This run uses the IHP SG13G2 PDK with a modified .lib file. The gates' delay, capacitance and power values were changed, so the results differ from those of the original IHP SG13G2. The other PDK files (.lef, .gds, wire RC) are unchanged.

**src/rtl/ps2_disp_pkg.sv**
```systemverilog
// Shared types and constants for the PS/2 digit display: set-2 scancodes,
// glyph codes, prefix FSM states and the make-code to glyph lookup.
package ps2_disp_pkg;

   typedef logic [3:0] glyph_t;

   localparam glyph_t GLYPH_ERR   = 4'hE;
   localparam glyph_t GLYPH_BLANK = 4'hF;

   localparam logic [7:0] SC_BREAK = 8'hF0;
   localparam logic [7:0] SC_EXT   = 8'hE0;
   localparam logic [7:0] SC_BKSP  = 8'h66;
   localparam logic [7:0] SC_1     = 8'h16;
   localparam logic [7:0] SC_2     = 8'h1E;
   localparam logic [7:0] SC_3     = 8'h26;
   localparam logic [7:0] SC_4     = 8'h25;
   localparam logic [7:0] SC_5     = 8'h2E;
   localparam logic [7:0] SC_6     = 8'h36;
   localparam logic [7:0] SC_7     = 8'h3D;
   localparam logic [7:0] SC_8     = 8'h3E;
   localparam logic [7:0] SC_9     = 8'h46;
   localparam logic [7:0] SC_0     = 8'h45;

   typedef enum logic [1:0] {
      ST_IDLE,
      ST_BREAK,
      ST_EXT,
      ST_EXT_BREAK
   } pfx_state_t;

   function automatic glyph_t scan_to_glyph(input logic [7:0] sc);
      glyph_t g;
      unique case (sc)
         SC_1:    g = 4'd1;
         SC_2:    g = 4'd2;
         SC_3:    g = 4'd3;
         SC_4:    g = 4'd4;
         SC_5:    g = 4'd5;
         SC_6:    g = 4'd6;
         SC_7:    g = 4'd7;
         SC_8:    g = 4'd8;
         SC_9:    g = 4'd9;
         SC_0:    g = 4'd0;
         default: g = GLYPH_ERR;
      endcase
      return g;
   endfunction

endpackage

```
**src/rtl/ps2_digit_display_seg_glyph_decode.sv**
```systemverilog
// Glyph code to active-low 7-segment pattern (seg[6:0] = g..a).
// Ports: glyph in (4b code), seg out (7b, 0 = lit).
module seg_glyph_decode
   import ps2_disp_pkg::*;
(
   input  glyph_t     glyph,
   output logic [6:0] seg
);

   always_comb begin
      unique case (glyph)
         4'd0:      seg = 7'b1000000;
         4'd1:      seg = 7'b1111001;
         4'd2:      seg = 7'b0100100;
         4'd3:      seg = 7'b0110000;
         4'd4:      seg = 7'b0011001;
         4'd5:      seg = 7'b0010010;
         4'd6:      seg = 7'b0000010;
         4'd7:      seg = 7'b1111000;
         4'd8:      seg = 7'b0000000;
         4'd9:      seg = 7'b0010000;
         GLYPH_ERR: seg = 7'b0000110;
         default:   seg = 7'b1111111;
      endcase
   end

endmodule

```
**src/rtl/ps2_digit_display.sv**
```systemverilog
// PS/2 make-code capture into a shifting digit buffer, multiplexed onto a
// common-anode 7-seg display. Ports: clk, rst (async high), scan_valid,
// scan_code[7:0] in; seg[6:0], an[N-1:0] (active-low), digit_count out.
// Optional SCAN_BACKSPACE_EN: make code 0x66 deletes the newest digit.
module ps2_digit_display
   import ps2_disp_pkg::*;
#(
   parameter int NUM_DIGITS  = 4,
   parameter int REFRESH_DIV = 50000
) (
   input  logic                            clk,
   input  logic                            rst,
   input  logic                            scan_valid,
   input  logic [7:0]                      scan_code,
   output logic [6:0]                      seg,
   output logic [NUM_DIGITS-1:0]           an,
   output logic [$clog2(NUM_DIGITS+1)-1:0] digit_count
);

   localparam int IW = (NUM_DIGITS > 1) ? $clog2(NUM_DIGITS) : 1;
   localparam int CW = $clog2(NUM_DIGITS + 1);
   localparam int RW = $clog2(REFRESH_DIV);

   localparam logic [IW-1:0] IDX_LAST = IW'(NUM_DIGITS - 1);
   localparam logic [RW-1:0] RCNT_LAST = RW'(REFRESH_DIV - 1);
   localparam logic [CW-1:0] CNT_FULL = CW'(NUM_DIGITS);

   pfx_state_t    state_q, state_d;
   glyph_t        ent_q [NUM_DIGITS];
   glyph_t        ent_d [NUM_DIGITS];
   logic [CW-1:0] count_q, count_d;
   logic [RW-1:0] rcnt_q, rcnt_d;
   logic [IW-1:0] idx_q, idx_d;

   // Prefix tracking and buffer edits; entry 0 is the newest digit.
   always_comb begin
      state_d = state_q;
      ent_d   = ent_q;
      count_d = count_q;
      if (scan_valid) begin
         unique case (state_q)
            ST_IDLE: begin
               if (scan_code == SC_BREAK) begin
                  state_d = ST_BREAK;
               end else if (scan_code == SC_EXT) begin
                  state_d = ST_EXT;
`ifdef SCAN_BACKSPACE_EN
               end else if (scan_code == SC_BKSP) begin
                  if (count_q != '0) begin
                     for (int i = 0; i < NUM_DIGITS - 1; i++)
                        ent_d[i] = ent_q[i+1];
                     ent_d[NUM_DIGITS-1] = GLYPH_BLANK;
                     count_d = count_q - CW'(1);
                  end
`endif
               end else begin
                  for (int i = NUM_DIGITS - 1; i > 0; i--)
                     ent_d[i] = ent_q[i-1];
                  ent_d[0] = scan_to_glyph(scan_code);
                  if (count_q != CNT_FULL)
                     count_d = count_q + CW'(1);
               end
            end
            ST_BREAK:     state_d = ST_IDLE;
            ST_EXT:       state_d = (scan_code == SC_BREAK) ?
                                    ST_EXT_BREAK : ST_IDLE;
            ST_EXT_BREAK: state_d = ST_IDLE;
            default:      state_d = ST_IDLE;
         endcase
      end
   end

   // Digit slot rotation, independent of buffer edits.
   always_comb begin
      rcnt_d = rcnt_q + RW'(1);
      idx_d  = idx_q;
      if (rcnt_q == RCNT_LAST) begin
         rcnt_d = '0;
         idx_d  = (idx_q == IDX_LAST) ? '0 : idx_q + IW'(1);
      end
   end

   always_ff @(posedge clk or posedge rst) begin
      if (rst) begin
         state_q <= ST_IDLE;
         for (int i = 0; i < NUM_DIGITS; i++)
            ent_q[i] <= GLYPH_BLANK;
         count_q <= '0;
         rcnt_q  <= '0;
         idx_q   <= '0;
      end else begin
         state_q <= state_d;
         ent_q   <= ent_d;
         count_q <= count_d;
         rcnt_q  <= rcnt_d;
         idx_q   <= idx_d;
      end
   end

   always_comb begin
      an        = '1;
      an[idx_q] = 1'b0;
   end

   assign digit_count = count_q;

   seg_glyph_decode u_dec (
      .glyph (ent_q[idx_q]),
      .seg   (seg)
   );

endmodule

```
**config.mk**
```make
export PLATFORM = ihp-sg13g2
export DESIGN_NAME = ps2_digit_display
export DESIGN_NICKNAME = d
export VERILOG_FILES = /design/src/rtl/ps2_disp_pkg.sv /design/src/rtl/ps2_digit_display_seg_glyph_decode.sv /design/src/rtl/ps2_digit_display.sv
export SDC_FILE = /design/constraint.sdc
export NUM_CORES = 1
export LEC_CHECK = 0
export ABC_AREA = 0
export BUFFER_PORTS_ARGS = -buffer_cell sg13g2_buf_2
export CAP_MARGIN = 20
export CELL_PAD_IN_SITES_DETAIL_PLACEMENT = 1
export CELL_PAD_IN_SITES_GLOBAL_PLACEMENT = 2
export CORE_MARGIN = 25
export CORE_UTILIZATION = 33
export CTS_BUF_LIST = sg13g2_buf_8 sg13g2_buf_16
export DETAILED_ROUTE_END_ITERATION = 16
export LIB_FILES = /design/modified/sg13g2_stdcell_typ_1p20V_25C.lib
export PLACE_DENSITY_LB_ADDON = 0.1
export SLEW_MARGIN = 0
export SYNTH_ARGS = -nofsm -noshare
export SYNTH_HDL_FRONTEND = slang
export SYNTH_SLANG_ARGS = --single-unit
```
**constraint.sdc**
```tcl
create_clock -name clk -period 1.13 [get_ports clk]
set_input_delay 0.226 -clock clk [delete_from_list [all_inputs] [get_ports clk]]
set_output_delay 0.226 -clock clk [all_outputs]
set_load 0.03 [all_outputs]
```
**ihp-sg13g2_excerpts/config.mk**
```make
# Some lines of ihp-sg13g2/config.mk
# A value set with ?= is a default, which the design's own settings replace.
export DONT_USE_CELLS += \
sg13g2_lgcp_1 \
sg13g2_sighold \
sg13g2_slgcp_1 \
sg13g2_dfrbp_2
export IO_PLACER_V ?= Metal2
export IO_PLACER_H ?= Metal3
export MIN_ROUTING_LAYER    ?= Metal2
export MAX_ROUTING_LAYER    ?= Metal5
```
**ihp-sg13g2_excerpts/tech.lef**
```lef
# Some lines of ihp-sg13g2/lef/sg13g2_tech.lef
LAYER Metal2
  TYPE ROUTING ;
  DIRECTION VERTICAL ;
  PITCH 0.48 ;
  WIDTH 0.20 ;
END Metal2
LAYER Metal3
  TYPE ROUTING ;
  DIRECTION HORIZONTAL ;
  PITCH 0.42 ;
  WIDTH 0.20 ;
END Metal3
LAYER Metal4
  TYPE ROUTING ;
  DIRECTION VERTICAL ;
  PITCH 0.48 ;
  WIDTH 0.20 ;
END Metal4
LAYER Metal5
  TYPE ROUTING ;
  DIRECTION HORIZONTAL ;
  PITCH 0.42 ;
  WIDTH 0.20 ;
END Metal5
# Some lines of ihp-sg13g2/lef/sg13g2_stdcell.lef
SITE CoreSite
  CLASS CORE ;
  SIZE 0.48 BY 3.78 ;
END CoreSite
```
**ihp-sg13g2_excerpts/setRC.tcl**
```tcl
# Some lines of ihp-sg13g2/setRC.tcl
# kohm/um and pF/um, for estimates until the routed wires are extracted.
set_layer_rc -layer Metal2 -resistance 2.53519E-03 -capacitance 1.69121E-04
set_layer_rc -layer Metal3 -resistance 1.54329E-03 -capacitance 1.82832E-04
set_layer_rc -layer Metal4 -resistance 6.31424E-04 -capacitance 1.66454E-04
set_layer_rc -layer Metal5 -resistance 6.84051E-04 -capacitance 8.57431E-05
set_wire_rc -signal -resistance 2.07259E-03 -capacitance 1.73072E-04
set_wire_rc -clock -resistance 2.48603E-03 -capacitance 1.44812E-04
```
**ihp-sg13g2_excerpts/modified/cells.lib**
```liberty
/* Modified .lib (not the original IHP SG13G2 values) */
/* An excerpt, not the whole library; the values are the modified ones that the flow read. Cells:
   for some kinds of gate, the type with the most instances after synthesis of run 1. Some cells of
   the worst setup path after layout of run 1 are included. Delay tables are given for some arcs of
   that path, cut to the rows and columns near its slews and loads. Where several tables fit an
   arc's edges, the slowest sets its delay; tables that set no delay on this path are left out.
   Further tables are examples, with their first few index points only. Other cells, attributes and
   tables are omitted. */
/* /design/modified/sg13g2_stdcell_typ_1p20V_25C.lib (modified) */
library (sg13g2_stdcell_typ_1p20V_25C) {
  delay_model : table_lookup;
  capacitive_load_unit (1,pf);
  leakage_power_unit : "1pW";
  time_unit : "1ns";
  voltage_unit : "1V";
  nom_voltage : 1.2;
  power_lut_template (POWER_7x7ds1) {
    variable_1 : input_transition_time;
    variable_2 : total_output_net_capacitance;
  }
  lu_table_template (TIMING_DELAY_7x7ds1) {
    variable_1 : input_net_transition;
    variable_2 : total_output_net_capacitance;
  }
  power_lut_template (passive_POWER_7x1ds1) {
    variable_1 : input_transition_time;
  }
  cell (sg13g2_a21o_1) {
    area : 12.7008;
    pin (X) {
      direction : "output";
      function : "((A1*A2)+B1)";
      timing () {
        related_pin : "A1";
        timing_sense : positive_unate;
        timing_type : combinational;
        when : "!B1";
        cell_rise (TIMING_DELAY_7x7ds1) {
          index_1 ("0.0186, 0.0966");
          index_2 ("0.001, 0.0234");
          values ( \
            "0.064615, 0.121168", \
            "0.0933144, 0.149967" \
          );
        }
      }
    }
    pin (A1) {
      direction : "input";
      capacitance : 0.00230994;
    }
    pin (A2) {
      direction : "input";
      capacitance : 0.00238624;
    }
    pin (B1) {
      direction : "input";
      capacitance : 0.00223689;
    }
  }
  cell (sg13g2_a21oi_1) {
    area : 9.072;
    cell_leakage_power : 87.0025;
    pin (Y) {
      direction : "output";
      function : "!((A1*A2)+B1)";
    }
    pin (A1) {
      direction : "input";
      capacitance : 0.00256183;
    }
    pin (A2) {
      direction : "input";
      capacitance : 0.00259207;
    }
    pin (B1) {
      direction : "input";
      capacitance : 0.00244655;
    }
  }
  cell (sg13g2_and2_1) {
    area : 9.072;
    cell_leakage_power : 110.088;
    pin (X) {
      direction : "output";
      function : "(A*B)";
      timing () {
        related_pin : "A";
        timing_sense : positive_unate;
        timing_type : combinational;
        cell_rise (TIMING_DELAY_7x7ds1) {
          index_1 ("0.0186, 0.0966");
          index_2 ("0.001, 0.0234");
          values ( \
            "0.0636456, 0.129679", \
            "0.0945477, 0.161515" \
          );
        }
      }
    }
    pin (A) {
      direction : "input";
      capacitance : 0.00200862;
    }
    pin (B) {
      direction : "input";
      capacitance : 0.00200353;
    }
  }
  cell (sg13g2_buf_1) {
    area : 7.2576;
    cell_leakage_power : 132.38;
    pin (X) {
      direction : "output";
      function : "A";
    }
    pin (A) {
      direction : "input";
      capacitance : 0.00194652;
    }
  }
  cell (sg13g2_buf_8) {
    area : 23.5872;
    pin (X) {
      direction : "output";
      function : "A";
      timing () {
        related_pin : "A";
        timing_sense : positive_unate;
        timing_type : combinational;
        cell_rise (TIMING_DELAY_7x7ds1) {
          index_1 ("0.0186, 0.0966, 0.174");
          index_2 ("0.001, 0.1872");
          values ( \
            "0.0363158, 0.0836622", \
            "0.060891, 0.109002", \
            "0.0768794, 0.126266" \
          );
        }
      }
    }
    pin (A) {
      direction : "input";
      capacitance : 0.00736657;
    }
  }
  cell (sg13g2_dfrbpq_1) {
    area : 48.9888;
    cell_leakage_power : 316.52;
    pin (Q) {
      direction : "output";
      function : "IQ";
    }
    pin (CLK) {
      direction : "input";
      capacitance : 0.00240962;
      internal_power () {
        rise_power (passive_POWER_7x1ds1) {
          index_1 ("0.0186, 0.0966");
          values ( \
            "0.0102735, 0.00991427" \
          );
        }
      }
    }
    pin (D) {
      direction : "input";
      capacitance : 0.00123507;
    }
    pin (RESET_B) {
      direction : "input";
      capacitance : 0.00442539;
    }
    ff (IQ,IQN) {
      clear : "RESET_B'";
      clocked_on : "CLK";
      next_state : "D";
    }
  }
  cell (sg13g2_dfrbpq_2) {
    area : 50.8032;
    pin (Q) {
      direction : "output";
      function : "IQ";
      timing () {
        related_pin : "CLK";
        timing_sense : non_unate;
        timing_type : rising_edge;
        cell_fall (TIMING_DELAY_7x7ds1) {
          index_1 ("0.0186, 0.0966, 0.174");
          index_2 ("0.001, 0.0468, 0.078");
          values ( \
            "0.181808, 0.249794, 0.288009", \
            "0.222767, 0.290675, 0.32893", \
            "0.25036, 0.318263, 0.356523" \
          );
        }
      }
    }
    pin (CLK) {
      direction : "input";
      capacitance : 0.00241778;
    }
    pin (D) {
      direction : "input";
      capacitance : 0.00123825;
    }
    pin (RESET_B) {
      direction : "input";
      capacitance : 0.00446373;
    }
    ff (IQ,IQN) {
      clear : "RESET_B'";
      clocked_on : "CLK";
      next_state : "D";
    }
  }
  cell (sg13g2_inv_1) {
    area : 5.4432;
    cell_leakage_power : 51.0326;
    pin (Y) {
      direction : "output";
      function : "!(A)";
      timing () {
        related_pin : "A";
        timing_sense : negative_unate;
        timing_type : combinational;
        cell_rise (TIMING_DELAY_7x7ds1) {
          index_1 ("0.0186, 0.0966, 0.174");
          index_2 ("0.001, 0.0234, 0.039");
          values ( \
            "0.0135727, 0.056032, 0.0845704", \
            "0.02629, 0.0840701, 0.113746", \
            "0.0326431, 0.10628, 0.139416" \
          );
        }
      }
    }
    pin (A) {
      direction : "input";
      capacitance : 0.00324022;
    }
  }
  cell (sg13g2_mux2_1) {
    area : 18.144;
    cell_leakage_power : 315.314;
    pin (X) {
      direction : "output";
      function : "(!S*A0)+(S*A1)";
      internal_power () {
        related_pin : "S";
        rise_power (POWER_7x7ds1) {
          index_1 ("0.0186, 0.0966");
          index_2 ("0.001, 0.0234, 0.039");
          values ( \
            "0.00989368, 0.0103085, 0.0103385", \
            "0.00979412, 0.0101879, 0.0102516" \
          );
        }
      }
    }
    pin (A0) {
      direction : "input";
      capacitance : 0.00216883;
    }
    pin (A1) {
      direction : "input";
      capacitance : 0.00225;
    }
    pin (S) {
      direction : "input";
      capacitance : 0.00393924;
    }
  }
  cell (sg13g2_mux4_1) {
    area : 38.1024;
    pin (X) {
      direction : "output";
      function : "(A0*(!S0*!S1))+(A1*(S0*!S1))+(A2*(!S0*S1))+(A3*(S0*S1))";
      timing () {
        related_pin : "S0";
        timing_sense : negative_unate;
        timing_type : combinational;
        when : "(A2 * !A3 * S1)";
        cell_rise (TIMING_DELAY_7x7ds1) {
          index_1 ("0.0186, 0.0966");
          index_2 ("0.001, 0.0234");
          values ( \
            "0.11953, 0.174353", \
            "0.144894, 0.19994" \
          );
        }
      }
    }
    pin (A0) {
      direction : "input";
      capacitance : 0.00217027;
    }
    pin (A1) {
      direction : "input";
      capacitance : 0.0021526;
    }
    pin (A2) {
      direction : "input";
      capacitance : 0.00216922;
    }
    pin (A3) {
      direction : "input";
      capacitance : 0.00221739;
    }
    pin (S0) {
      direction : "input";
      capacitance : 0.00643405;
    }
    pin (S1) {
      direction : "input";
      capacitance : 0.00391408;
    }
  }
  cell (sg13g2_nand2_1) {
    area : 7.2576;
    cell_leakage_power : 55.247;
    pin (Y) {
      direction : "output";
      function : "!(A*B)";
      timing () {
        related_pin : "A";
        timing_sense : negative_unate;
        timing_type : combinational;
        cell_rise (TIMING_DELAY_7x7ds1) {
          index_1 ("0.0186, 0.0966, 0.174");
          index_2 ("0.001, 0.0234");
          values ( \
            "0.0245354, 0.0938091", \
            "0.047202, 0.139874", \
            "0.0585136, 0.176373" \
          );
        }
      }
    }
    pin (A) {
      direction : "input";
      capacitance : 0.00294365;
    }
    pin (B) {
      direction : "input";
      capacitance : 0.00303768;
    }
  }
  cell (sg13g2_nor2_1) {
    area : 7.2576;
    cell_leakage_power : 51.4126;
    pin (Y) {
      direction : "output";
      function : "!(A+B)";
    }
    pin (A) {
      direction : "input";
      capacitance : 0.00285824;
    }
    pin (B) {
      direction : "input";
      capacitance : 0.00274392;
    }
  }
  cell (sg13g2_nor2b_2) {
    area : 12.7008;
    pin (Y) {
      direction : "output";
      function : "!(A+!B_N)";
      timing () {
        related_pin : "B_N";
        timing_sense : positive_unate;
        timing_type : combinational;
        cell_rise (TIMING_DELAY_7x7ds1) {
          index_1 ("0.0186, 0.0966, 0.174");
          index_2 ("0.001, 0.0468, 0.078");
          values ( \
            "0.0950543, 0.258918, 0.367574", \
            "0.141067, 0.305074, 0.414074", \
            "0.171614, 0.336581, 0.445539" \
          );
        }
      }
    }
    pin (A) {
      direction : "input";
      capacitance : 0.00533135;
    }
    pin (B_N) {
      direction : "input";
      capacitance : 0.00251964;
    }
  }
  cell (sg13g2_o21ai_1) {
    area : 9.072;
    cell_leakage_power : 111.443;
    pin (Y) {
      direction : "output";
      function : "!((A1+A2)*B1)";
      timing () {
        related_pin : "A1";
        timing_sense : negative_unate;
        timing_type : combinational;
        cell_rise (TIMING_DELAY_7x7ds1) {
          index_1 ("0.0186, 0.0966");
          index_2 ("0.001, 0.0234, 0.039");
          values ( \
            "0.0601573, 0.201264, 0.297886", \
            "0.0858135, 0.230429, 0.327305" \
          );
        }
      }
    }
    pin (A1) {
      direction : "input";
      capacitance : 0.00256238;
    }
    pin (A2) {
      direction : "input";
      capacitance : 0.00253886;
    }
    pin (B1) {
      direction : "input";
      capacitance : 0.00243932;
    }
  }
  cell (sg13g2_or2_1) {
    area : 9.072;
    cell_leakage_power : 137.874;
    pin (X) {
      direction : "output";
      function : "(A+B)";
      timing () {
        related_pin : "A";
        timing_sense : positive_unate;
        timing_type : combinational;
        cell_rise (TIMING_DELAY_7x7ds1) {
          index_1 ("0.0186, 0.0966");
          index_2 ("0.001, 0.0234");
          values ( \
            "0.0620034, 0.134575", \
            "0.102883, 0.176031" \
          );
        }
      }
    }
    pin (A) {
      direction : "input";
      capacitance : 0.00190094;
    }
    pin (B) {
      direction : "input";
      capacitance : 0.00176878;
    }
  }
  cell (sg13g2_xnor2_1) {
    area : 14.5152;
    cell_leakage_power : 155.814;
    pin (Y) {
      direction : "output";
      function : "!(A^B)";
      timing () {
        related_pin : "B";
        timing_sense : positive_unate;
        timing_type : combinational;
        when : "A";
        cell_rise (TIMING_DELAY_7x7ds1) {
          index_1 ("0.0186, 0.0966");
          index_2 ("0.001, 0.0234, 0.039");
          values ( \
            "0.0755598, 0.149735, 0.197251", \
            "0.111367, 0.187215, 0.235173" \
          );
        }
      }
      internal_power () {
        related_pin : "B";
        rise_power (POWER_7x7ds1) {
          index_1 ("0.0186, 0.0966, 0.174");
          index_2 ("0.001, 0.0234, 0.039");
          values ( \
            "0.00612509, 0.00609963, 0.00596067", \
            "0.00586545, 0.00598684, 0.00595734", \
            "0.00586975, 0.00599758, 0.00595523" \
          );
        }
      }
    }
    pin (A) {
      direction : "input";
      capacitance : 0.00455365;
    }
    pin (B) {
      direction : "input";
      capacitance : 0.00412153;
    }
  }
}
```
# results with the modified .lib
* Word-level counts from Yosys, hierarchy flattened
Memories as Yosys holds them, arrays and structs flattened.
Index checks and enable logic that the tools add are counted.
** Operators by class
- Muxes and demuxes :: 12
- Equal/unequal tests :: 19
- Magnitude comparators :: 3
- Bitwise operators :: 4
- $add $sub $neg :: 3
- Reductions and logical operators :: 6
** Operators with widths (number)
- == test 8 x 6 -> 1 bit, second input constant :: 6
- case mux 4 bit (10 select lines) :: 1
- adder 16 x 1 -> 16 bit, second input constant :: 1
- == test 16 bit, second input constant :: 1
- == test 8 x 5 -> 1 bit, second input constant :: 2
- == test 8 x 7 -> 1 bit, second input constant :: 2
- == test 8 bit, second input constant :: 2
- two-way mux 16 bit :: 1
- binary-select mux 4 bit (select 2 bit) :: 1
- two-way mux 2 bit :: 4
- two-way mux 4 bit :: 2
- == test 2 bit, second input constant :: 3
- != test 3 bit, second input constant :: 2
- case mux 2 bit (3 select lines) :: 1
- AND reduction 5 bit :: 1
- NOT 4 bit :: 1
- AND reduction 4 bit :: 1
- adder 3 x 1 -> 3 bit, second input constant :: 1
- greater-or-equal comparator 3 bit, second input constant :: 1
- < comparator 2 x 3 -> 1 bit, second input constant :: 1
- NOT 2 -> 3 bit :: 1
- adder 2 x 1 -> 2 bit, second input constant :: 1
- demux 1 bit (select 2 bit) :: 1
- == test 2 x 1 -> 1 bit, second input constant :: 1
- other kinds (7) :: 8
** Storage, ports and cells
- ROM bits :: 112
- Register bits :: 39
- Bits of input ports :: 11
- Memories kept :: 1
** Memory list
- (name not given) :: words 16, width 7, rd ports 1, clocked after Yosys merged registers in 0, write ports 0, RTL line ps2_digit_display_seg_glyph_decode.sv:11 : unique case (glyph)

* Depth between registers and ports, before layout
Gate-level depths: netlist of run 1.
- Word-level depth :: 5
- Gate-level depth with buffers :: 7

* By module
From an unflattened synthesis of run 1, not the netlist that was laid out.
** Second synthesis, totals
- Cells, all modules :: 216
- Area total of the unflattened synthesis :: 3957.1 um^2
** By module, submodules not included
- ps2_digit_display :: cells each 188, instances 1, area each 3675.9 um^2
- seg_glyph_decode :: cells each 28, instances 1, area each 281.2 um^2

* Worst setup path after synthesis of run 1
OpenSTA, ideal clock, no wires.
- Path type :: register to register
- From :: register rcnt_q[0]
- To :: register rcnt_q[14]
- Cell stages (with the launch flop) :: 7
- Period minus slack after synthesis :: 1149 ps
- Required time :: 998 ps
- Path slack :: -19 ps
- Library setup time :: 132 ps
- Arrival :: 1016 ps
- Path through :: dfrbpq_1 -> and4_1 -> buf_4 -> nand4_1 -> nor4_2 -> xnor2_1 -> nor2_1
** Between the ends
- Word-level cells in the longest chain between the ends :: 2
- Elaborated cells between the ends (all ways) :: 3
- Classes of those cells :: add/sub (1); eq/ne (1); mux (1)
** Ends and longest elaborated chain
- from (decl) :: RTL line ps2_digit_display.sv:32 : logic [RW-1:0] rcnt_q, rcnt_d;
- from (signal assigned) :: RTL line ps2_digit_display.sv:95 : rcnt_q <= rcnt_d;
- adder 16 x 1 -> 16 bit / == test 16 bit (equally long branches) :: RTL line ps2_digit_display.sv:75, ps2_digit_display.sv:77
- two-way mux 16 bit (*) :: RTL line ps2_digit_display.sv:77 : if (rcnt_q == RCNT_LAST) begin
- net rcnt_d[14] :: RTL line ps2_digit_display.sv:32
Mark *: on every way through the listed nets, which the timed path passes. The rest lies on a longest branch.
A chain may end at the register's enable or synchronous reset.

* Worst setup path in the final report of run 1
- From :: register idx_q[0]
- To :: output port seg[3]
** Between the ends
- Word-level cells in the longest chain between the ends :: 5
** Ends and longest elaborated chain
- from (decl) :: RTL line ps2_digit_display.sv:33 : logic [IW-1:0] idx_q, idx_d;
- from (signal assigned) :: RTL line ps2_digit_display.sv:96 : idx_q <= idx_d;
- NOT 2 -> 3 bit (implied by the code) :: RTL line ps2_digit_display.sv:108 : .glyph (ent_q[idx_q]),
- binary-select mux 4 bit (select 2 bit) :: RTL line ps2_digit_display.sv:108
- two-way mux 4 bit (implied by the code) (2 in series) :: RTL line ps2_digit_display.sv:108
- memory read (16 x 7 bit)
- to (decl) :: RTL line ps2_digit_display.sv:15 : output logic [6:0] seg,
No other way between the ends. The select of a mux whose other input is x is not followed.

* Cells and area after synthesis of run 1, for the excerpt's cell types
** Cells by type
- dfrbpq_1 :: number 39, area of all instances 1910.6 um^2
- nor2_1 :: number 19, area of all instances 137.9 um^2
- xnor2_1 :: number 17, area of all instances 246.8 um^2
- nand2_1 :: number 17, area of all instances 123.4 um^2
- mux2_1 :: number 15, area of all instances 272.2 um^2
- o21ai_1 :: number 11, area of all instances 99.8 um^2
- a21oi_1 :: number 9, area of all instances 81.6 um^2
- inv_1 :: number 9, area of all instances 49.0 um^2
- buf_1 :: number 8, area of all instances 58.1 um^2
- and2_1 :: number 5, area of all instances 45.4 um^2
- mux4_1 :: number 4, area of all instances 152.4 um^2
- a21o_1 :: number 4, area of all instances 50.8 um^2
- nor2b_2 :: number 2, area of all instances 25.4 um^2
- or2_1 :: number 2, area of all instances 18.1 um^2
- types not in the excerpt (16) :: number 59, area of all instances 640.3 um^2
- total :: number 220, area of all instances 3911.7 um^2

* Cell delays on the worst setup path of the routed design of run 1
Extracted parasitics: loads include the wires, and delays are computed at the effective capacitance, not at the whole load.
** Start of the path
- Path type :: register to output
- Launch clock arrival :: 0.0986 ns
** Arc by arc
- dfrbpq_2 :: arc CLK->Q, edges rise->fall, wire delay to the input 0.0000 ns, slew at the input 0.0157 ns, load 0.0191 pF, cell delay 0.2070 ns, output arrival 0.3055 ns
- mux4_1 :: arc S0->X, edges fall->rise, wire delay to the input 0.0003 ns, slew at the input 0.0458 ns, load 0.0083 pF, cell delay 0.1463 ns, output arrival 0.4522 ns
- nor2b_2 :: arc B_N->Y, edges rise->rise, wire delay to the input 0.0001 ns, slew at the input 0.0366 ns, load 0.0126 pF, cell delay 0.1472 ns, output arrival 0.5995 ns
- xnor2_1 :: arc B->Y, edges rise->rise, wire delay to the input 0.0002 ns, slew at the input 0.0860 ns, load 0.0031 pF, cell delay 0.1135 ns, output arrival 0.7132 ns
- a21o_1 :: arc A1->X, edges rise->rise, wire delay to the input 0.0000 ns, slew at the input 0.0729 ns, load 0.0093 pF, cell delay 0.1054 ns, output arrival 0.8187 ns
- buf_8 :: arc A->X, edges rise->rise, wire delay to the input 0.0001 ns, slew at the input 0.0411 ns, load 0.0342 pF, cell delay 0.0516 ns, output arrival 0.8704 ns
** End of the path
- Arrival :: 0.8712 ns
- Required time :: 0.9040 ns
- Path slack :: 0.0328 ns

# results with the modified .lib
==> results by group, run 1 <==
Pwr
  – Leakage: 523 nW
  – Power per cell area: 655 nW/um^2
  – Total chip power: 3.13 mW
  – Peak VDD IR: 0.00309 V

Timing
  – Max-slew violations: 0
  – Max-fanout violation count: 0
  – Post-route setup slack: 0.0328 ns
  – Skew final: 0.00105 ns
  – Fmax: 911 MHz
  – Final TNS setup: 0 ns
  – Worst slew pin tran: 0.169 ns
  – Min Tclk post-route: 1.10 ns
  – Tightest hold margin: 0.292 ns
  – Hold Vio Cnt, Final: 0
  – Final setup violation count: 0
  – Worst slew margin: 93.3%
  – Crit share post-route: 97.1%
  – RSZ-0062 raised after global routing: yes

CTS
  – Clock transition at path regs: 0.02 ns
  – Clk root buf: buf_8
  – Worst-Skew Late Latency: 0.10 ns
  – CTS tree: built
  – Total CTS buffers: 9
  – Clock tree buffer depth: 2
  – Sink Count: 39
  – Post-CTS Hold Buffers: 0
  – H-tree Lvls: 3

Route
  – Final wirelength: 6.97 mm
  – 1st-pass router iterations: 4
  – Drt initial violations: 102
  – Vias per std cell: 5.75
  – Via count: 1,697
  – Wirelength per Cell: 23.6 um
  – # DRC: 0
  – Post-route ant nets: 0

Place
  – GP Congestion: 0.502
  – Post-DP Area: 4360 sq um
  – DP Wirelength: 5.41 mm
  – Setup Slack @ Placement: -0.00636 ns
  – Placed instance count: 276
  – PortBufs: 24

Yosys
  – Largest area contributor in the synthesized netlist: dfrbpq_1
  – Syn_nets: 231
  – Number of distinct library cells after synthesis: 30
  – Sequential share of the synthesized area: 48.8%
  – Yosys reg bits: 39
  – Yosys warns: 1
  – Share of the synthesized area in the top cell type: 48.8%
  – Area contributors post-synth: dfrbpq_1 49%, mux2_1 7.0%, xnor2_1 6.3%
  – Post-Syn Instances: 220
  – Synth Area per Inst: 17.8 sq um
  – Post-Syn Area: 3910 sq um

Hold path
  – Hold Path Depth: 1
  – Hold WC Path Type: reg2reg

Setup path
  – CP Max Fanout: 3
  – Arr. time, crit path: 0.87 ns
  – CP max stage cell: dfrbpq_2
  – Crit path launch type: register
  – Reg2Reg Depth: 5
  – Crit path capture type: output pin
  – Crit path kind: reg2out
  – Critical Path RT: 0.90 ns
  – CP peak stage delay: 0.21 ns
  – Critical path cell sequence: mux4_1, nor2b_2, xnor2_1, a21o_1, buf_8

Floorplanning
  – Io pins: 25
  – Initial Utilization: 34.2%
  – Tap cells: 0
  – Die Y: 159 um
  – Full die area: 25,200 sq um
  – Placeable Area: 11,400 sq um
  – Rows: 28
  – Die X: 159 um

GRT
  – First-pass GRT wire length: 11.7 mm
  – Largest net degree at the start of global routing: 9
  – Total global routing overflow: 0
  – Initial antenna violation count: 0
  – Total track usage: 3.99%
  – Number of global-route vias before repair: 1,953

Finish
  – Share of cells above drive strength 1: 23.1%
  – Syn-to-layout area delta: 22.2%
  – Layout Utilization: 41.8%
  – NumNets Final: 307
  – Ant. Diodes: 0
  – Fin cells: 295
  – Final Cell Area: 4780 sq um

Status
  – Outcome: finished clean

Job
  – MaxCap Viol Count: 0
## cells in the mapped netlist, drive strengths merged
cell and n:
buf 11, and4 2, nand4 6, nor2b 9, a22oi 5, and2 5
mux2 15, mux4 4, or2 3, nand2 18, nand3b 1, o21ai 11
a21o 4, xor2 6, xnor2 17, dfrbpq 39, nor3 7, nand2b 8
inv 9, nor2 19, a21oi 9, nand3 6, nor4 6
## cell type report
type,count,area (sq um)
clock buffers,9,212
clock inverters,1,5.44
repair buffers,76,675
flip-flops and latches,39,1920
inverters,9,49.0
multi-input cells,161,1920
fillers,794,6650
## layout by cell type (no fill, tap or decap), drive strengths merged
cell type / instances
buf: 85
dfrbpq: 39
nor2: 19
nand2: 18
xnor2: 17
mux2: 15
o21ai: 11
inv: 10
a21oi: 9
nor2b: 9
nand2b: 8
nor3: 7
nand4: 6
xor2: 6
nand3: 6
nor4: 6
a22oi: 5
and2: 5
a21o: 4
mux4: 4
or2: 3
and4: 2
nand3b: 1
## state kept, by name (all words and copies together), names as in the netlist
register and flops:
rcnt_q 16, digit_count 3, state_q 2, idx_q 2, ent_q 16
## worst max-delay path: cells and delay by family (launching register included)
| kind | cells | cell delay (ns) |
|---|---|---|
| muxes | 1 | 0.15 |
| buffers and inverters | 1 | 0.05 |
| and+or+nand+nor | 1 | 0.15 |
| AOI/OAI and AO/OA | 1 | 0.11 |
| DFF | 1 | 0.21 |
| xor gates and xnor gates | 1 | 0.11 |
## layer usage
metal,wire length [um],track usage [%]
Metal2,3560,9.27
Metal3,3370,6.92
Metal4,34,0
Metal5,0,0
## cell families (layout without fill, tap and decap cells)
logic type / count (synthesis) / count (layout) / share of synthesized area [%]
xor+xnor: 23 / 23 / 8.53
buf+inv: 20 / 95 / 3.57
simple gates: 90 / 90 / 20.9
compound gates: 29 / 29 / 7.32
flops: 39 / 39 / 48.8
mux: 19 / 19 / 10.9
## repair_timing
action	CTS	global route
setup buffers	3	6
endpoints found under the setup margin	7	9
resized for setup	7	22
pin swaps	1	10
## where the power goes
part | total (mW) | switching, mW | internal [mW]
registers | 1.90 | 0.0533 | 1.85
clock network | 0.843 | 0.319 | 0.524
logic | 0.388 | 0.210 | 0.178
total | 3.13 | 0.582 | 2.55
## path summary, 6_finish.rpt
| check | start | to | slack [ns] |
|---|---|---|---|
| max | idx_q[0] | seg[3] | 0.03 |
| min | ent_q[1] | ent_q[1] | 0.29 |
| max reg2reg | rcnt_q[1] | rcnt_q[15] | 0.07 |
| min reg2reg | ent_q[1] | ent_q[1] | 0.29 |
| max in group asynchronous | rst | ent_q[0] | 0.51 |
| min in group asynchronous | rst | ent_q[15] | 0.38 |
No activity file was read; power rests on OpenSTA's default activity.
==> run 2, diff against run 1 <==
Settings changed: CTS_BUF_LIST sg13g2_buf_8 sg13g2_buf_16 to sg13g2_buf_2, REMOVE_ABC_BUFFERS from default to 1, SLEW_MARGIN 0 to 30.
# results with the modified .lib
==> results by group, run 2 (synthesis gave the netlist of run 1 again) <==
Status
  – Outcome: finished, violations left
  – Failing checks: setup timing

Setup path
  – CP Depth: 8 (+3)
  – CP bufs+invs: 5 (+4)
  – Crit path capture type: output pin
  – Crit path top cell by count: buf_2
  – R2R setup slack: 0.08 ns (about the same)
  – FF-to-FF Start: rcnt_q[1]
  – Delay-heaviest family, CP: buffers and inverters
  – CP max stage cell: dfrbpq_2
  – Reg2Reg Depth: 6 (+1)
  – CP peak stage delay: 0.23 ns (+0.02 ns)
  – Critical path destination: seg[4]
  – FF-to-FF End: rcnt_q[14]
  – Crit path launch type: register
  – Arr. time, crit path: 0.92 ns (+0.05 ns)
  – Critical Path RT: 0.90 ns (about the same)
  – Crit path from: idx_q[0]
  – CP Max Fanout: 7 (+4)
  – Critical path cell sequence: buf_8, buf_2, mux4_1, buf_8, buf_2, and2_1, o21ai_1, buf_2
  – Crit path kind: reg2out

Timing
  – Max-slew violations: 0 (unchanged)
  – Worst slew pin tran: 0.157 ns (-0.0124 ns)
  – Post-route setup slack: -0.0115 ns (-0.0443 ns)
  – Skew final: 0.00496 ns (+0.00390 ns)
  – Worst slew margin: 93.8% (+0.49 points)
  – Hold Vio Cnt, Final: 0 (unchanged)
  – Crit share post-route: 101% (+3.9 points)
  – Fmax: 876 MHz (-3.9%)
  – Max-fanout violation count: 0 (unchanged)
  – RSZ-0062 raised after global routing: yes
  – Final setup violation count: 4 (+4)
  – Final TNS setup: -0.0326 ns (-0.0326 ns)
  – Min Tclk post-route: 1.14 ns (+0.0443 ns)

Floorplanning
  – Placeable Area: 11,400 sq um (unchanged)
  – Die X: 159 um (unchanged)
  – Rows: 28 (unchanged)
  – Full die area: 25,200 sq um (unchanged)
  – Io pins: 25 (unchanged)
  – Initial Utilization: 34.2% (unchanged)
  – Die Y: 159 um (unchanged)
  – Tap cells: 0 (unchanged)

Finish
  – Share of cells above drive strength 1: 24.3% (+1.3 points)
  – Fin cells: 296 (+0.34%)
  – Ant. Diodes: 0 (unchanged)
  – Commonest non-fill, non-tap cells in the layout: 41 x buf_2, 40 x buf_1, 35 x dfrbpq_1
  – Layout Utilization: 41.0% (-0.83 points)
  – Syn-to-layout area delta: 19.8%
  – Fillers: 798 (+0.50%)
  – Commonest non-fill, non-tap cell in the layout: buf_2
  – NumNets Final: 308 (+0.33%)

CTS
  – H-tree Lvls: 3 (unchanged)
  – Clk root buf: buf_2
  – Post-CTS Hold Buffers: 0 (unchanged)
  – Sink Count: 39 (unchanged)
  – Worst-Skew Late Latency: 0.15 ns (+0.05 ns)
  – Clock transition at path regs: 0.04 ns (+0.02 ns)
  – CTS tree: built
  – Total CTS buffers: 9 (unchanged)
  – Clock tree buffer depth: 2 (unchanged)

Route
  – Wirelength per Cell: 23.5 um (-0.62%)
  – Final wirelength: 6.95 mm (-0.29%)
  – Vias per std cell: 5.81 (+1.0%)
  – # DRC: 0 (unchanged)
  – Post-route ant nets: 0 (unchanged)
  – Drt initial violations: 68 (-33%)
  – 1st-pass router iterations: 4 (unchanged)
  – Via count: 1,720 (+1.4%)

GRT
  – Gr busiest metal: Metal2
  – Metal4 GRT Util: 0% (unchanged)
  – Metal3 usage: 6.71% (-0.20 points)
  – GR Metal2 Demand/Resource: 9.43% (+0.16 points)
  – Largest net degree at the start of global routing: 9 (unchanged)
  – Initial antenna violation count: 0 (unchanged)
  – First-pass GRT wire length: 11.7 mm (+0.13%)
  – Number of global-route vias before repair: 1,955 (+0.10%)
  – Total track usage: 3.96% (-0.023 points)
  – Total global routing overflow: 0 (unchanged)

Place
  – DP Wirelength: 5.51 mm (+1.7%)
  – PortBufs: 24 (unchanged)
  – Placed instance count: 276 (unchanged)
  – GP Congestion: 0.508 (+1.2%)

Pwr
  – NetSw: 0.525 mW (-9.8%)
  – Logic pwr share: 14.4% (+2.0 points)
  – Internal power: 2.18 mW (-15%)
  – Register share of total power: 70.1% (+9.4 points)
  – Peak VDD IR: 0.00487 V (+58%)
  – Switching Share: 19.4% (+0.84 points)
  – Clk pwr share: 15.6% (-11 points)
  – Leakage: 529 nW (+1.2%)
  – Power per cell area: 577 nW/um^2 (-12%)

Hold path
  – Hold Path Depth: 3 (+2)
  – Hold WC Path Type: in2reg

Job
  – MaxCap Viol Count: 0 (unchanged)
[run 2: cell types whose count changed in the layout (fill, tap and decap cells not counted)]
| cell | before | now |
|---|---|---|
| a21oi_1 | 6 | 7 |
| a21oi_2 | 3 | 2 |
| buf_2 | 32 | 41 |
| buf_4 | 0 | 1 |
| buf_8 | 13 | 5 |
| dfrbpq_1 | 36 | 35 |
| dfrbpq_2 | 3 | 4 |
| inv_1 | 10 | 9 |
| nor2_1 | 15 | 13 |
| nor2_2 | 4 | 6 |
[run 2: power by group through the flow]
stage	Sequential, mW	Combinational [mW]	Clock, mW
after floorplan	1.94	0.186	0
after global placement	1.91	0.369	0
after detailed placement	1.91	0.366	0
after CTS	1.89	0.376	0.443
after global routing	1.90	0.428	0.487
final	1.89	0.388	0.421
[run 2: area by class of cell]
cell class | instances | area (sq um) | share of cell area, %
multi-input combinational | 161 | 1920 | 41.1
sequential | 39 | 1920 | 40.9
timing repair buffer | 77 | 704 | 15.0
clock buffer | 10 | 90.7 | 1.94
inverter | 9 | 49.0 | 1.05
[run 2: per-layer routing]
layer	part of all wire [%]	wire length, um	vias up
Metal1	-	-	945
Metal2	52	3590	771
Metal3	48	3340	4
Metal4	0.19	13	0
Metal5	0	0	-
[run 2: repair_timing]
item | CTS | global route
gates resized for setup | 14 | 20
pin swaps | 2 | 9
setup buffers | 4 | 6
endpoints found under the setup margin | 8 | 12
[run 2: worst min path at each step]
stage	startpoint	to	slack [ns]
floorplan	rcnt_q[0]	rcnt_q[0]	0.27
global placement	ent_q[2]	ent_q[2]	0.29
detailed placement	ent_q[2]	ent_q[2]	0.29
CTS	scan_valid	state_q[0]	0.25
global route	scan_valid	state_q[0]	0.25
finish	scan_valid	state_q[0]	0.26
[run 2: through the flow]
step	worst slack, ns	hold slack [ns]	area [sq um]	power [mW]
2_1_floorplan	-0.0567	0.272	3820	2.13
3_3_place_gp	-0.00749	0.287	4360	2.28
3_5_place_dp	-0.0117	0.289	4360	2.28
4_1_cts	-0.0361	0.249	4560	2.71
5_1_grt	-0.0943	0.250	4680	2.82
6_report	-0.0115	0.260	4680	2.70
[run 2: worst reg2reg max path, stage by stage, from the launching register on]
cell	delay [ns]
dfrbpq_1	0.20
and4_2	0.21
nand4_1	0.13
buf_2	0.09
nor4_2	0.12
xnor2_1	0.14
nor2_1	0.05
==> run 3, diff against run 2 <==
Settings changed: CORE_UTILIZATION 33 to 37.
# results with the modified .lib
==> results by group, run 3 (synthesis gave the netlist of run 1 again) <==
Setup path
  – Critical Path RT: 0.90 ns (about the same)
  – Crit path kind: reg2out
  – CP Max Fanout: 3 (-4)
  – Critical path cell sequence: mux4_1, buf_1, nor2b_2, xnor2_1, a21o_1, buf_8
  – Crit path launch type: register
  – Reg2Reg Depth: 7 (+1)
  – CP max stage cell: dfrbpq_2
  – CP peak stage delay: 0.23 ns (about the same)
  – FF-to-FF End: rcnt_q[13]
  – CP bufs+invs: 2 (-3)
  – Delay-heaviest family, CP: flip-flops
  – Arr. time, crit path: 0.95 ns (+0.03 ns)
  – R2R setup slack: 0.08 ns (about the same)
  – FF-to-FF Start: rcnt_q[0]
  – Crit path capture type: output pin

Floorplanning
  – Tap cells: 0 (unchanged)
  – Io pins: 25 (unchanged)
  – Full die area: 23,400 sq um (-7.5%)
  – Initial Utilization: 38.9% (+4.7 points)
  – Die X: 153 um (-3.8%)
  – Placeable Area: 10,000 sq um (-12%)
  – Rows: 26 (-7.1%)
  – Die Y: 153 um (-3.8%)

Timing
  – RSZ-0062 raised after global routing: yes
  – Post-route setup slack: -0.0437 ns (-0.0322 ns)
  – Max-fanout violation count: 0 (unchanged)
  – Crit share post-route: 104% (+2.9 points)
  – Skew final: 0.00788 ns (+0.00292 ns)
  – Hold Vio Cnt, Final: 0 (unchanged)
  – Worst slew pin tran: 0.165 ns (+0.00854 ns)
  – Fmax: 852 MHz (-2.7%)
  – Final setup violation count: 5 (+1)
  – Min Tclk post-route: 1.17 ns (+0.0322 ns)
  – Max-slew violations: 0 (unchanged)
  – Worst slew margin: 93.4% (-0.34 points)

Place
  – PortBufs: 24 (unchanged)
  – DP Wirelength: 5.64 mm (+2.5%)
  – Post-DP Area: 4330 sq um (-0.67%)
  – GP Congestion: 0.529 (+4.3%)

Route
  – 1st-pass router iterations: 4 (unchanged)
  – Via count: 1,797 (+4.5%)
  – Metal3 wire len: 3.36 mm (+0.60%)
  – Post-route ant nets: 0 (unchanged)
  – # DRC: 0 (unchanged)
  – Final wirelength: 7.32 mm (+5.3%)
  – Drt initial violations: 92 (+35%)
  – Vias per std cell: 6.13 (+5.5%)
  – Wl on Metal2: 3.88 mm (+8.0%)
  – Wirelength per Cell: 25.0 um (+6.4%)
  – Metal4 wire len: 75 um (+480%)

CTS
  – Clock tree buffer depth: 2 (unchanged)
  – Total CTS buffers: 9 (unchanged)
  – Worst-Skew Late Latency: 0.14 ns (about the same)
  – CTS tree: built
  – Sink Count: 39 (unchanged)
  – Clock transition at path regs: 0.03 ns (about the same)
  – Post-CTS Hold Buffers: 0 (unchanged)
  – H-tree Lvls: 3 (unchanged)
  – Clk root buf: buf_2

Hold path
  – Hold Path Depth: 3 (unchanged)
  – Hold Crit Start: scan_valid
  – Hold WC Path Type: in2reg
  – Hold Path End: state_q[0]

Job
  – MaxCap Viol Count: 0 (unchanged)

Finish
  – NumNets Final: 305 (-0.97%)
  – Layout Utilization: 47.0% (+6.0 points)
  – Commonest non-fill, non-tap cell in the layout: buf_1
  – Syn-to-layout area delta: 20.6%
  – Commonest non-fill, non-tap cells in the layout: 39 x buf_1, 36 x buf_2, 36 x dfrbpq_1
  – Ant. Diodes: 0 (unchanged)
  – Final Cell Area: 4720 sq um (+0.74%)
  – Share of cells above drive strength 1: 23.5% (-0.77 points)

GRT
  – First-pass GRT wire length: 11.8 mm (+0.92%)
  – Total track usage: 4.38% (+0.41 points)
  – Initial antenna violation count: 0 (unchanged)
  – Total global routing overflow: 0 (unchanged)
  – Number of global-route vias before repair: 1,931 (-1.2%)
  – Largest net degree at the start of global routing: 9 (unchanged)

Pwr
  – Total chip power: 2.72 mW (+0.72%)
  – Peak VDD IR: 0.00893 V (+84%)
  – Power per cell area: 576 nW/um^2 (about the same)
  – Leakage: 410 nW (-22%)

Status
  – Failing checks: setup timing
  – Outcome: finished, violations left
[run 3: area by class of cell]
type	count	area, sq um
timing repair buffer	74	735
fill	687	5330
clock buffer	10	90.7
sequential	39	1920
multi-input combinational	161	1930
inverter	9	49.0
[run 3: stage by stage]
| step | instances | TNS (ns) | setup WS [ns] | hold WS, ns |
|---|---|---|---|---|
| 2_1_floorplan | 209 | -0.255 | -0.0567 | 0.272 |
| 3_3_place_gp | 273 | 0 | 0.0233 | 0.286 |
| 3_5_place_dp | 273 | -0.00300 | -0.00300 | 0.291 |
| 4_1_cts | 285 | -0.182 | -0.0364 | 0.274 |
| 5_1_grt | 293 | -0.668 | -0.132 | 0.277 |
| 6_report | 293 | -0.122 | -0.0437 | 0.280 |
[run 3: power by group]
part | switching, mW | internal (mW)
logic | 0.224 | 0.187
registers | 0.0555 | 1.84
clock network | 0.260 | 0.156
[run 3: what timing repair did]
action | in CTS | in global routing
endpoints found under the hold margin | 0 | 0
gates resized for setup | 13 | 30
endpoints found under the setup margin | 9 | 26
gates cloned | 0 | 0
setup buffers | 2 | 8
pin swaps | 2 | 10
[run 3: layer usage]
| metal | share of wire (%) | vias to the layer above | track usage [%] |
|---|---|---|---|
| Metal5 | 0 | - | 0 |
| Metal4 | 1.0 | 0 | 0 |
| Metal3 | 46 | 20 | 7.18 |
| Metal2 | 53 | 839 | 10.7 |
| Metal1 | - | 938 | - |
[run 3: tightest hold or removal path, delay by kind of cell]
kind	cells	cell delay [ns]
buffers and inverters	1	0.04
AO/OA/AOI/OAI	1	0.04
AND/OR/NAND/NOR	1	0.07
[run 3: worst max path at each step]
stage	endpoint	startpoint	cells after the start	slack (ns)
5_1_grt	seg[3]	idx_q[1]	6	-0.13
2_1_floorplan	rcnt_q[14]	rcnt_q[0]	5	-0.06
4_1_cts	seg[0]	idx_q[1]	7	-0.04
6_report	seg[3]	idx_q[1]	6	-0.04
3_3_place_gp	rcnt_q[15]	rcnt_q[3]	5	0.02
3_5_place_dp	rcnt_q[13]	rcnt_q[3]	7	-0.003
